File: src/rtl/mem_bus_seq.sv
// ---------------------------------------------------------------------------
// mem_bus_seq
//
// Sequences one memory bus access (32-bit single beat or 64-bit double beat)
// for the bus interface unit. It takes a request from the control unit, loads
// the MAR from the chosen source, and runs one or two bus beats. Each beat
// waits up to TIMEOUT cycles for mem_ack. The access ends with a done pulse,
// or with done and err together if a beat times out.
//
// Ports
//   clk         system clock, rising edge
//   reset_n     asynchronous active-low reset
//   req         access request (sampled only while idle)
//   we          1 = write, 0 = read
//   dword       1 = 64-bit access (two beats), 0 = 32-bit access
//   addr_src    MAR source: 00 REG_OUT, 01 PC, 10 SP, 11 FP
//   mem_ack     memory finished the current beat
//   MAR_En*     MAR load strobes (REG_OUT / PC / SP / FP)
//   inc_en      MAR increment strobe between the two dword beats
//   Rd1_En      capture high word of read data
//   Rd0_En      capture low word of read data
//   WR1OE       drive high write word onto the bus
//   WR0OE       drive low write word onto the bus
//   mem_rd      memory read command
//   mem_wr      memory write command
//   busy        sequencer is not idle
//   done        one-cycle completion pulse
//   err         one-cycle timeout pulse (always together with done)
// ---------------------------------------------------------------------------
module mem_bus_seq #(
    parameter int unsigned TIMEOUT = 15
) (
    input  logic       clk,
    input  logic       reset_n,
    input  logic       req,
    input  logic       we,
    input  logic       dword,
    input  logic [1:0] addr_src,
    input  logic       mem_ack,
    output logic       MAR_En,
    output logic       MAR_En_PC,
    output logic       MAR_En_SP,
    output logic       MAR_En_FP,
    output logic       inc_en,
    output logic       Rd1_En,
    output logic       Rd0_En,
    output logic       WR1OE,
    output logic       WR0OE,
    output logic       mem_rd,
    output logic       mem_wr,
    output logic       busy,
    output logic       done,
    output logic       err
);

    typedef enum logic [2:0] {
        IDLE,
        LOAD,
        ACC0,
        INC,
        ACC1,
        FIN,
        ERR
    } state_t;

    // The wait counter gives up when it reaches this value without an ack.
    localparam logic [7:0] CNT_LAST = 8'(TIMEOUT - 1);

    state_t     state_q, state_d;
    logic       we_q, we_d;
    logic       dword_q, dword_d;
    logic [1:0] src_q, src_d;
    logic [7:0] cnt_q, cnt_d;
    logic       beatHigh;

    // State register, latched command and per-beat wait counter.
    // Reset returns to IDLE and clears the command, so every output drops
    // to zero at once.
    always_ff @(posedge clk or negedge reset_n) begin
        if (!reset_n) begin
            state_q <= IDLE;
            we_q    <= 1'b0;
            dword_q <= 1'b0;
            src_q   <= 2'b00;
            cnt_q   <= 8'd0;
        end else begin
            state_q <= state_d;
            we_q    <= we_d;
            dword_q <= dword_d;
            src_q   <= src_d;
            cnt_q   <= cnt_d;
        end
    end

    // Next-state and output decode. Strobes depend only on the state, with
    // one exception: the read capture strobes also require mem_ack. That
    // way the read buffer captures on the same edge that ends the beat.
    always_comb begin
        state_d   = state_q;
        we_d      = we_q;
        dword_d   = dword_q;
        src_d     = src_q;
        cnt_d     = cnt_q;
        beatHigh  = 1'b0;
        MAR_En    = 1'b0;
        MAR_En_PC = 1'b0;
        MAR_En_SP = 1'b0;
        MAR_En_FP = 1'b0;
        inc_en    = 1'b0;
        Rd1_En    = 1'b0;
        Rd0_En    = 1'b0;
        WR1OE     = 1'b0;
        WR0OE     = 1'b0;
        mem_rd    = 1'b0;
        mem_wr    = 1'b0;
        done      = 1'b0;
        err       = 1'b0;

        unique case (state_q)
            IDLE: begin
                if (req) begin
                    we_d    = we;
                    dword_d = dword;
                    src_d   = addr_src;
                    state_d = LOAD;
                end
            end

            LOAD: begin
                unique case (src_q)
                    2'b00: MAR_En    = 1'b1;
                    2'b01: MAR_En_PC = 1'b1;
                    2'b10: MAR_En_SP = 1'b1;
                    2'b11: MAR_En_FP = 1'b1;
                    default: ;
                endcase
                cnt_d   = 8'd0;
                state_d = ACC0;
            end

            // Big-endian beat mapping: the first beat of a dword uses the
            // high word. The second beat, and any single-word access, uses
            // the low word.
            ACC0, ACC1: begin
                beatHigh = (state_q == ACC0) && dword_q;
                if (we_q) begin
                    mem_wr = 1'b1;
                    WR1OE  = beatHigh;
                    WR0OE  = !beatHigh;
                end else begin
                    mem_rd = 1'b1;
                end
                // An ack in the last allowed cycle still counts as success.
                if (mem_ack) begin
                    if (!we_q) begin
                        Rd1_En = beatHigh;
                        Rd0_En = !beatHigh;
                    end
                    state_d = (state_q == ACC0 && dword_q) ? INC : FIN;
                end else if (cnt_q == CNT_LAST) begin
                    state_d = ERR;
                end else begin
                    cnt_d = cnt_q + 8'd1;
                end
            end

            INC: begin
                inc_en  = 1'b1;
                cnt_d   = 8'd0;
                state_d = ACC1;
            end

            FIN: begin
                done    = 1'b1;
                state_d = IDLE;
            end

            ERR: begin
                done    = 1'b1;
                err     = 1'b1;
                state_d = IDLE;
            end

            default: state_d = IDLE;
        endcase
    end

    assign busy = (state_q != IDLE);

endmodule

File: config.mk
export PLATFORM = ihp-sg13g2
export DESIGN_NAME = mem_bus_seq
export DESIGN_NICKNAME = d
export VERILOG_FILES = /design/src/rtl/mem_bus_seq.sv
export SDC_FILE = /design/constraint.sdc
export NUM_CORES = 1
export LEC_CHECK = 0
export BUFFER_PORTS_ARGS = -buffer_cell sg13g2_buf_2
export CORE_AREA = 30 30 93 96
export CTS_CLUSTER_SIZE = 4
export DETAILED_ROUTE_END_ITERATION = 7
export DIE_AREA = 0 0 123 126
export GPL_ROUTABILITY_DRIVEN = 1
export HOLD_SLACK_MARGIN = 0.15
export MAX_ROUTING_LAYER = Metal4
export PLACE_DENSITY_LB_ADDON = 0.08
export SYNTH_ARGS = -nofsm -noshare
export SYNTH_HDL_FRONTEND = slang
export SYNTH_SLANG_ARGS = --single-unit
File: constraint.sdc
create_clock -name clk -period 1.1 [get_ports clk]
set_input_delay 0.165 -clock clk [delete_from_list [all_inputs] [get_ports clk]]
set_output_delay 0.165 -clock clk [all_outputs]
set_load 0.01 [all_outputs]
# == Yosys cells after proc, flatten, opt, wreduce, memory -nomap -nowiden ==
# Index checks and enable logic that the tools add are counted.
# classes
order_cmp,0
n_bitwise,0
n_div,0
reduce_logical,12
eq_ne,14
n_mul,0
muxes,33
n_shift,0
addsub,1
# ops
op,count
1-bit 2-to-1 mux,25
8-bit 2-to-1 mux,2
8-bit case mux with 2 select lines,1
3-bit 2-to-1 mux,4
3-bit case mux with 4 select lines,1
3-bit equality test (second input constant),3
8-bit by 1-bit adder with 8-bit output (second input constant),1
8-bit by 4-bit equality test with 1-bit output (second input constant),1
3-bit by 2-bit equality test with 1-bit output (second input constant),2
2-bit inequality test (second input constant),3
2-bit OR reduction,3
2-bit equality test (second input constant),2
2-bit AND reduction,2
3-bit by 1-bit equality test with 1-bit output (second input constant),1
3-bit logical NOT,1
3-bit inequality test (second input constant),1
3-bit AND reduction,1
3-bit nonzero test,1
2-bit by 1-bit equality test with 1-bit output (second input constant),1
2-bit logical NOT,1
2-bit nonzero test,1
1-bit logical AND,1
1-bit logical NOT,1
# word_totals
mem_bits_ro,0
input_bits,8
ram_bits,0
wordCells,65
n_memories,0
latch_bits,0
out_inout_bits,14
ff_bits,15

# == Logic depth before layout (Yosys ltp) ==
# Gate-level depths: netlist of run 1.
# logic_depth
ltp_word,6
mapped_depth,5
ltp_nobuf,4

# == Worst setup path after synthesis of run 1 ==
# Ideal clock, no wire load.
# synth_timing
path_kind,reg2reg
from,reg state_q[2]
to,reg cnt_q[7]
stages_incl_launch_ff,6
slack_ps,147
t_arrival_ps,825
path_buffers,1
setup_ps,128
cell_sequence,dfrbpq_1 > buf_8 > xnor2_1 > nor4_2 > a21o_1 > a21oi_1
# synth_between
elab_chain_len,4
# synth_rtl
item,line_no,text
"start, declared",69,"state_t state_q, state_d;"
"start signal, assigned",87,state_q <= state_d;
3-bit by 2-bit equality test with 1-bit output (tied with other cells),119,unique case (state_q)
2-bit OR reduction (on tied branches),--,
2-bit inequality test (no line) / 2-bit nonzero test (equally long branches),--,
3-bit AND reduction (no line),--,
"end signal, assigned",91,cnt_q <= cnt_d;
"end, declared",73,"logic [7:0] cnt_q, cnt_d;"
# Several ways; a longest one is shown, not always the timed one.
# A chain may end at the register's enable or synchronous reset.

# == Worst setup path after layout of run 1 ==
# layout_timing
from,reg state_q[2]
to,out Rd0_En
# layout_between
elab_chain_len,6
# layout_rtl
item,line_no,text
3-bit by 2-bit equality test with 1-bit output,"119, 145",
1-bit logical AND,145,beatHigh = (state_q == ACC0) && dword_q;
1-bit logical NOT,157,Rd0_En = !beatHigh;
1-bit 2-to-1 mux,155,if (!we_q) begin
1-bit 2-to-1 mux,154,if (mem_ack) begin
1-bit 2-to-1 mux *,119,
"end, declared",46,"output logic Rd0_En,"
# Mark *: on every way between the ends. The rest lies on a longest branch, timed or not.

==> results of run 1 <==
-- synth_stat cells --
cell type,number
sg13g2_nand2b_1,9
sg13g2_nand3_1,6
sg13g2_dfrbpq_1,15
sg13g2_nand4_1,2
sg13g2_and2_1,3
sg13g2_nor4_2,1
sg13g2_buf_1,3
sg13g2_inv_1,6
sg13g2_or2_1,2
sg13g2_nor2_1,17
sg13g2_buf_4,1
sg13g2_and3_1,1
sg13g2_nor4_1,4
sg13g2_a221oi_1,2
sg13g2_nor2b_1,5
sg13g2_nor3_1,6
sg13g2_nand2_1,5
sg13g2_a22oi_1,1
sg13g2_a21oi_1,2
sg13g2_o21ai_1,7
sg13g2_mux2_1,5
sg13g2_buf_8,1
sg13g2_a21o_1,2
sg13g2_nand3b_1,2
sg13g2_or4_1,1
sg13g2_xnor2_1,5
-- per-layer routing --
metal | global-route usage [%] | up-vias
Metal1 | - | 495
Metal4 | 0 | 0
Metal2 | 7.80 | 389
Metal5 | - | -
Metal3 | 5.63 | 14
-- cell families (layout without fill, tap and decap cells) --
logic type             Yosys count  after routing  synth area share (%)
multiplexers                     5              5                  5.28
flip-flops                      15             15                  42.8
AO/OA/AOI/OAI                   14             14                  8.55
XOR/XNOR                         5              5                  4.22
buffers and inverters           11             56                  5.39
AND/OR/NAND/NOR                 64             64                  33.8
-- timing repair --
action | in CTS | in global routing
resized for setup | 6 | 5
setup endpoints to repair | 12 | 14
hold buffers | 0 | 0
cloned | 0 | 0
pin swaps | 1 | 1
setup buffers | 2 | 8
-- cell type report --
cell class / count / area [um2]
Clock inverter: 1 / 5.44
Multi-Input combinational cell: 88 / 907
Fill cell: 244 / 1880
Sequential cell: 15 / 740
Clock buffer: 5 / 45.4
Timing Repair Buffer: 44 / 399
Inverter: 6 / 32.7
-- power by group through the flow --
stage	clock [mW]	combinational [mW]	sequential, mW
floorplan	0	0.581	1.06
detailed placement	0	0.854	1.10
CTS	0.217	0.892	1.10
global placement	0	0.850	1.10
finish	0.208	0.969	1.10
global route	0.240	1.07	1.12
-- state kept, by name, summed over array words and instances, names as in the netlist --
signal and cells:
cnt_q 8, src_q 2, we_q 1, dword_q 1, state_q 3
-- metrics by stage --
step	setup slack [ns]	utilization, %	hold slack [ns]	setup TNS (ns)
final	0.0582	53.1	0.174	0
after global routing	-0.0271	53.1	0.156	-0.0550
after CTS	0.00305	50.9	0.169	0
after detailed placement	0.0510	48.9	0.329	0
after global placement	0.0598	48.9	0.322	0
after floorplan	0.147	-	0.262	0
-- worst register-to-register path: stages (launching register included) --
cell,delay (ns)
sg13g2_dfrbpq_2,0.22
sg13g2_xnor2_1,0.12
sg13g2_buf_1,0.12
sg13g2_nor4_2,0.22
sg13g2_a21o_1,0.16
sg13g2_a21oi_1,0.05
-- path summary, 6_finish.rpt --
check                      startpoint       end  depth (start not counted)
min in group asynchronous     reset_n  src_q[1]                          1
max reg2reg                state_q[1]  cnt_q[7]                          5
max in group asynchronous     reset_n  cnt_q[2]                          2
min                                we      we_q                          2
max                        state_q[2]    Rd0_En                          5
min reg2reg                      we_q      we_q                          1
-- placed cells by master, fill, tap and decap left out, drive strengths merged, types with 6 or more instances in the layout --
cell type / n
nor2: 17
dfrbpq: 15
nand2b: 9
buf: 49
nand3: 6
inv: 7
o21ai: 7
nor3: 6
==> run_results.csv, run 1 <==
group,metric,value,unit
floorplan,floorplan.core_area,4010,um2
power,power_report.internal_total,1.56,mW
clock_network,clk-insertion-delay-late,0.18,ns
route,detail_route.iter0.violations,34,
global_routing,initial_antenna_violation_count,0,
sta,slew_headroom,90.3,%
clock_network,root_buffer,"sg13g2_buf_2",
clock_network,clkTransAtPathRegs,0.05,ns
setup_path,crit_path_cell_trace,"nand2b_1 -> o21ai_1 -> inv_1 -> nor3_1 -> buf_2",
route,drt-vias-per-instance,5.65,
setup_path,reg2reg_slack,0.09,ns
power,worst_ir_drop_vdd,0.00731,V
setup_path,worst_path_largest_cell_delay,0.22,ns
route,highest_layer,"Metal4",
power,total_power,2.28,mW
layout,antenna_cells_inserted,0,
setup_path,critical_path_fanout_max,7,
floorplan,fp.dieArea,15500,um2
run_status,status,"complete, no violations",
power,net_switching_component_of_the_power,725,uW
placed_design,gpl.final_weighted_congestion,0.650,
yosys,post-synth-top-area-fraction,42.8,%
setup_path,critical_path.top_delay_family,"flip-flops",
route,drtPass1Iterations,4,
sta,rsz0062_at_grt,"true",
placed_design,dp_hpwl,2910,um
placed_design,place.port_buffers,21,
floorplan,fp.dieW,123,um
setup_path,cp-end-kind,"output pin",
sta,fin_crit,1.04,ns
route,antenna_left,0,
layout,design_area,2130,um2
min_path,timing.hold.worst.class,"in -> reg",
global_routing,gr-total-overflow,0,
floorplan,placementRows,17,
power,leakage_power,125,nW
global_routing,wire_length_of_the_first_global_routing_pass,5620,um
route,wl_per_cell,23.0,um
power,seq_power_share,48.4,%
power,power.share.switching,31.8,%
yosys,synth.distinct_cells,26,
flow_run,drv_cap,0,
clock_network,cts_buffer_depth,2,
placed_design,placed_cells,143,
floorplan,tap_cells,0,
setup_path,cp_num_buf_inv,2,
yosys,flip_flop_and_latch_count_after_synthesis,15,
route,detail_route.wirelength,3660,um
floorplan,starting_density_of_the_core,42.9,%
setup_path,critical_path_class,"reg -> out",
placed_design,placement.cell_area,1960,um2
route,wirelength_metal2,1980,um
yosys,synthCells,114,
sta,finalHoldViolations,0,
route,metal3_length,1630,um
yosys,syn-cell-area,1720,um2
route,route.vias.total,898,
power,p_per_area,1070,nW/um2
sta,maxClockFrequency,960,MHz
power,power.share.clock,9.1,%
global_routing,first_global_vias,916,
sta,final_min_period_over_clock_period,94.7,%
power,comb_power_share,42.5,%
yosys,synth_largest_area_cell,"sg13g2_dfrbpq_1",
yosys,syn-num-nets,122,
layout,finish.net_count,168,
floorplan,die_height,126,um
sta,finalClockSkew,0.00321,ns
sta,max_slew.worst_pin.slew,0.243,ns
layout,drive_above_1_share,23.9,%
route,metal4RoutedLength,41,um
clock_network,clock_sinks,15,
floorplan,io_pins,22,
yosys,synthesis.area_per_instance,15.1,um2
setup_path,worst_path_max_delay_cell,"sg13g2_dfrbpq_2",
yosys,synthesis.yosys.warnings,1,
setup_path,required,0.94,ns
sta,final-max-slew-violation-count,0,
setup_path,critical_path_arrival,0.88,ns
global_routing,maximum_number_of_pins_on_one_net_before_global_route_repair,9,
setup_path,startpoint_type,"flop",
clock_network,cts_tree,"done",
sta,report.final.setup_viol,0,
yosys,synthTopCellsByArea,"sg13g2_dfrbpq_1, sg13g2_nor2_1, sg13g2_mux2_1, sg13g2_nand2b_1, sg13g2_xnor2_1",
clock_network,cts-buffers-inserted,5,
yosys,yosysSeqAreaShare,42.8,%
route,post-route-drc-count,0,
clock_network,htreeDepth,2,
layout,layoutNonFillerInstCount,159,
layout,area_delta_synth_final,24.0,%
sta,number_of_max_fanout_violations_in_the_final_report,0,
global_routing,grt.total_usage,4.59,%
(Power assumes the default switching activity.)
==> run 2: changes to the inputs <==
CELL_PAD_IN_SITES_DETAIL_PLACEMENT = 1   (was unset)
CELL_PAD_IN_SITES_GLOBAL_PLACEMENT = 1   (was unset)
CORE_AREA = unset   (was 30 30 93 96)
CORE_UTILIZATION = 42   (was unset)
DIE_AREA = unset   (was 0 0 123 126)
==> run_results.csv, run 2 (same netlist as run 1, synthesis figures left out) <==
group,metric,value,unit
sta,report.final.setup_viol,1,
route,detail_route.wirelength,4100,um
layout,top_regs,"cnt_q: 8 flops, state_q: 3 flops, src_q: 2 flops",
clock_network,clock_sinks,15,
sta,maxClockFrequency,896,MHz
global_routing,gr-total-overflow,0,
clock_network,cts_tree,"done",
clock_network,htreeDepth,2,
global_routing,grt.total_usage,8.76,%
power,comb_power_share,43.2,%
route,antenna_left,0,
sta,finalHoldViolations,0,
route,route.vias.total,962,
setup_path,critical_path.top_delay_family,"buffers and inverters",
setup_path,critical_path_arrival,0.95,ns
route,drtPass1Iterations,4,
sta,worst_hold_slack,0.172,ns
global_routing,maximum_number_of_pins_on_one_net_before_global_route_repair,9,
setup_path,critical_path_cell_count,6,
route,metal4RoutedLength,102,um
layout,nFillCells,289,
global_routing,first_global_vias,1019,
setup_path,crit_path_cell_trace,"nand2b_2 -> o21ai_1 -> inv_2 -> buf_1 -> nor3_2 -> buf_2",
power,power_report.internal_total,1.54,mW
route,drt-vias-per-instance,6.01,
sta,rsz0062_at_grt,"true",
placed_design,dp_hpwl,3040,um
floorplan,fp.dieW,99.0,um
setup_path,worst_path_largest_cell_delay,0.23,ns
power,worst_ir_drop_vdd,0.0118,V
floorplan,io_pins,22,
route,detail_route.iter0.violations,43,
run_status,violations_in_the_final_reports,"setup timing",
floorplan,die_height,99.0,um
setup_path,critical_path_fanout_max,7,
power,net_switching_component_of_the_power,801,uW
setup_path,cp-end-kind,"output pin",
floorplan,placementRows,16,
floorplan,fp.dieArea,9790,um2
global_routing,wire_length_of_the_first_global_routing_pass,6500,um
floorplan,tap_cells,0,
route,wl_per_cell,25.6,um
flow_run,drv_cap,0,
placed_design,gpl.final_weighted_congestion,0.649,
clock_network,cts_buffer_depth,2,
setup_path,cp_num_buf_inv,3,
sta,final_min_period_over_clock_period,101,%
placed_design,placed_cells,145,
layout,largest-register,"cnt_q",
layout,final_common_cell,"sg13g2_buf_2",
sta,slew_headroom,91.6,%
sta,setup_slack_after_layout,-0.0157,ns
power,power.share.clock,9.6,%
route,wirelength_metal2,2180,um
clock_network,clkTransAtPathRegs,0.06,ns
clock_network,clk-insertion-delay-late,0.18,ns
power,p_per_area,1090,nW/um2
layout,antenna_cells_inserted,0,
min_path,timing.hold.worst.class,"in -> reg",
sta,finalClockSkew,0.0134,ns
global_routing,initial_antenna_violation_count,0,
clock_network,root_buffer,"sg13g2_buf_2",
sta,final-max-slew-violation-count,0,
sta,fin_crit,1.12,ns
floorplan,floorplan.core_area,3830,um2
placed_design,place.port_buffers,21,
setup_path,worst_path_max_delay_cell,"sg13g2_dfrbpq_2",
layout,area_delta_synth_final,24.9,%
sta,number_of_max_fanout_violations_in_the_final_report,0,
setup_path,required,0.94,ns
setup_path,critical_path_class,"reg -> out",
clock_network,cts-buffers-inserted,5,
power,leakage_power,97.5,nW
power,power.share.switching,34.3,%
run_status,status,"finished with violations",
layout,largest_register_ffs,8,
layout,drive_above_1_share,27.5,%
floorplan,starting_density_of_the_core,44.8,%
sta,max_slew.worst_pin.slew,0.211,ns
layout,finish.net_count,169,
power,seq_power_share,47.2,%
min_path,hold_depth,2,
setup_path,worstRegToRegCells,6,
route,metal3_length,1810,um
layout,layoutNonFillerInstCount,160,
layout,layout.cells.most_common_list,"sg13g2_buf_2, sg13g2_buf_1, sg13g2_nor2_1",
route,post-route-drc-count,0,
setup_path,startpoint_type,"flop",
[run 2: cell types whose count changed in the layout (fill, tap and decap cells not counted), sizes merged]
| cell | delta |
|---|---|
| dlygate4sd3 | +1 |
[run 2: worst paths after layout]
check                      slack, ns        to   startpoint
min in group asynchronous       0.23  src_q[1]      reset_n
max reg2reg                     0.09  cnt_q[7]   state_q[2]
min                             0.17  src_q[1]  addr_src[1]
max in group asynchronous       0.64  cnt_q[0]      reset_n
min reg2reg                     0.35  cnt_q[7]     cnt_q[6]
max                            -0.02    Rd0_En   state_q[2]
[run 2: area by class of cell]
type | instances | area [um2] | area share (%)
multi-input cells | 88 | 931 | 43.4
clock inverters | 1 | 5.44 | 0.254
clock buffers | 5 | 45.4 | 2.11
repair buffers | 45 | 390 | 18.2
inverters | 6 | 34.5 | 1.61
flip-flops and latches | 15 | 740 | 34.5
[run 2: stage by stage]
| step | setup slack, ns | util, % | total power, mW | setup TNS, ns | instance area [um2] |
|---|---|---|---|---|---|
| global placement | 0.0841 | 51.1 | 1.91 | 0 | 1960 |
| floorplan | 0.147 | - | 1.64 | 0 | 1720 |
| detailed placement | 0.0702 | 51.1 | 1.96 | 0 | 1960 |
| CTS | 0.0110 | 53.3 | 2.23 | 0 | 2040 |
| finish | -0.0157 | 56.0 | 2.34 | -0.0157 | 2150 |
| global route | -0.0856 | 56.0 | 2.49 | -0.475 | 2150 |
[run 2: what timing repair did]
action	in CTS	in global routing
pin swaps	1	8
gates resized for setup	6	11
setup endpoints to repair	7	12
hold endpoints to repair	0	1
setup buffers	2	6
hold buffers	0	1
[run 2: power by group through the flow]
stage | logic (mW) | registers [mW] | clock network, mW
2_1_floorplan | 0.581 | 1.06 | 0
3_3_place_gp | 0.822 | 1.09 | 0
3_5_place_dp | 0.865 | 1.10 | 0
4_1_cts | 0.911 | 1.09 | 0.228
5_1_grt | 1.12 | 1.12 | 0.252
6_report | 1.01 | 1.10 | 0.225
[run 2: worst register-to-register path, stage delays in order (launching register included)]
cell             delay [ns]
sg13g2_dfrbpq_2        0.23
sg13g2_buf_1           0.08
sg13g2_xnor2_1         0.10
sg13g2_buf_2           0.11
sg13g2_nor4_2          0.15
sg13g2_a21o_1          0.15
sg13g2_a21oi_1         0.06
[run 2: layer usage]
metal	track usage [%]	share of wire (%)
Metal5	-	0
Metal4	0.308	2.5
Metal3	9.70	44
Metal2	16.0	53
==> run 3: changes to the inputs <==
==> constraint.sdc (replaced) <==
create_clock -name clk -period 1.1 [get_ports clk]
set_input_delay 0.055 -clock clk [delete_from_list [all_inputs] [get_ports clk]]
set_output_delay 0.055 -clock clk [all_outputs]
set_load 0.01 [all_outputs]
==> run_results.csv, run 3 (same netlist as run 1, synthesis figures left out) <==
group,metric,value,unit
sta,max_slew.worst_pin.slew,0.247,ns
placed_design,dp_hpwl,2970,um
flow_run,drv_cap,0,
sta,rsz0062_at_grt,"true",
placed_design,place.port_buffers,21,
layout,largest_register_ffs,8,
min_path,hold_depth,4,
floorplan,fp.dieW,99.0,um
floorplan,floorplan.core_area,3830,um2
floorplan,starting_density_of_the_core,44.8,%
min_path,holdCritStartpoint,"req",
global_routing,wire_length_of_the_first_global_routing_pass,6610,um
route,detail_route.wirelength,4100,um
setup_path,timing.critical_path.mode_cell,"sg13g2_buf_4",
sta,slew_headroom,90.1,%
setup_path,worst_path_max_delay_cell,"sg13g2_dlygate4sd3_1",
layout,antenna_cells_inserted,0,
setup_path,worst_path_largest_cell_delay,0.36,ns
setup_path,crit_path_cell_trace,"dlygate4sd3_1 -> buf_4 -> nand3b_1 -> buf_4 -> nor4_1 -> xnor2_1 -> nor2_1",
route,post-route-drc-count,0,
sta,finalHoldViolations,0,
layout,largest-register,"cnt_q",
setup_path,startpoint_type,"input port",
setup_path,worstRegToRegCells,5,
setup_path,reg2reg_to,"cnt_q[7]",
sta,final_min_period_over_clock_period,96.8,%
power,worst_ir_drop_vdd,0.00909,V
clock_network,root_buffer,"sg13g2_buf_2",
placed_design,post-place-ws,0.0178,ns
setup_path,cp-end-kind,"flop",
setup_path,critical_path_fanout_max,6,
layout,top_regs,"cnt_q: 8 flops, state_q: 3 flops, src_q: 2 flops",
min_path,worst_hold_path.endpoint,"state_q[0]",
setup_path,crit-reg2reg-launch,"state_q[2]",
power,total_power,2.35,mW
sta,finalSetupTns,0,ns
setup_path,startpoint,"mem_ack",
floorplan,die_height,99.0,um
global_routing,maximum_number_of_pins_on_one_net_before_global_route_repair,9,
sta,setup_slack_after_layout,0.0353,ns
global_routing,first_global_vias,1020,
setup_path,cp_num_buf_inv,3,
layout,layout.cells.most_common_list,"sg13g2_buf_2, sg13g2_nor2_1, sg13g2_buf_1",
route,drtPass1Iterations,4,
route,route.vias.total,956,
sta,fin_crit,1.06,ns
floorplan,fp.dieArea,9790,um2
floorplan,tap_cells,0,
setup_path,required,1.17,ns
clock_network,clock_sinks,15,
route,detail_route.iter0.violations,41,
sta,number_of_max_fanout_violations_in_the_final_report,0,
power,leakage_power,93.8,nW
route,drt-vias-per-instance,5.90,
run_status,status,"complete, no violations",
floorplan,io_pins,22,
clock_network,clkTransAtPathRegs,0.06,ns
power,p_per_area,1040,nW/um2
global_routing,gr-total-overflow,0,
layout,final_cell_utilization_of_the_core,58.9,%
clock_network,htreeDepth,2,
setup_path,critical_path_arrival,1.13,ns
sta,final-max-slew-violation-count,0,
layout,design_area,2260,um2
layout,area_delta_synth_final,31.4,%
route,antenna_left,0,
setup_path,critical_path_class,"in -> reg",
clock_network,clk-insertion-delay-late,0.19,ns
layout,drive_above_1_share,28.4,%
layout,finish.net_count,171,
clock_network,cts_tree,"done",
sta,report.final.setup_viol,0,
placed_design,placement.cell_area,1950,um2
global_routing,initial_antenna_violation_count,0,
min_path,timing.hold.worst.class,"in -> reg",
sta,maxClockFrequency,939,MHz
floorplan,placementRows,16,
clock_network,cts-buffers-inserted,5,
setup_path,critical_path.top_delay_family,"buffers and inverters",
sta,finalClockSkew,0.00958,ns
global_routing,grt.total_usage,8.82,%
layout,final_common_cell,"sg13g2_buf_2",
clock_network,cts_buffer_depth,2,
setup_path,reg2reg_slack,0.06,ns
placed_design,gpl.final_weighted_congestion,0.654,
layout,nFillCells,275,
route,wl_per_cell,25.3,um
[run 3: per-layer routing]
metal | wire length (um) | part of all wire [%] | global-route usage, %
Metal3 | 1750 | 43 | 9.43
Metal4 | 70 | 1.7 | 0
Metal2 | 2280 | 56 | 16.8
Metal5 | 0 | 0 | -
[run 3: area by class of cell]
class | instances | area, um2 | area share, %
clock inverter | 1 | 5.44 | 0.241
inverter | 6 | 32.7 | 1.45
timing repair buffer | 47 | 499 | 22.1
multi-input combinational | 88 | 933 | 41.3
clock buffer | 5 | 45.4 | 2.01
sequential | 15 | 742 | 32.9
[run 3: metrics by stage]
step | hold slack [ns] | cells
6_report | 0.182 | 162
5_1_grt | 0.188 | 162
4_1_cts | 0.175 | 159
3_5_place_dp | 0.250 | 144
3_3_place_gp | 0.246 | 144
2_1_floorplan | 0.152 | 114
[run 3: worst max-delay path by stage]
stage | depth (start not counted) | to | slack [ns]
finish | 7 | cnt_q[5] | 0.04
detailed placement | 4 | cnt_q[7] | 0.02
CTS | 6 | Rd0_En | 0.02
global route | 5 | cnt_q[7] | -0.04
floorplan | 5 | cnt_q[7] | 0.15
global placement | 4 | cnt_q[7] | 0.08
[run 3: report_power, final]
group | switching (mW) | internal, mW | total (mW)
clock network | 0.126 | 0.0926 | 0.219
logic | 0.512 | 0.511 | 1.02
registers | 0.136 | 0.972 | 1.11
[run 3: worst reg2reg max path, stage by stage, from the launching register on]
cell and delay [ns]:
sg13g2_dfrbpq_2 0.23, sg13g2_xnor2_1 0.13, sg13g2_buf_2 0.12, sg13g2_nor4_2 0.23, sg13g2_a21o_1 0.17, sg13g2_a21oi_1 0.06
[run 3: what timing repair did]
item	in CTS	in global routing
endpoints found under the hold margin	12	0
endpoints found under the setup margin	7	18
gates cloned	0	0
pin swaps	1	5
gates resized for setup	5	15
setup buffers	3	3
hold buffers	6	0
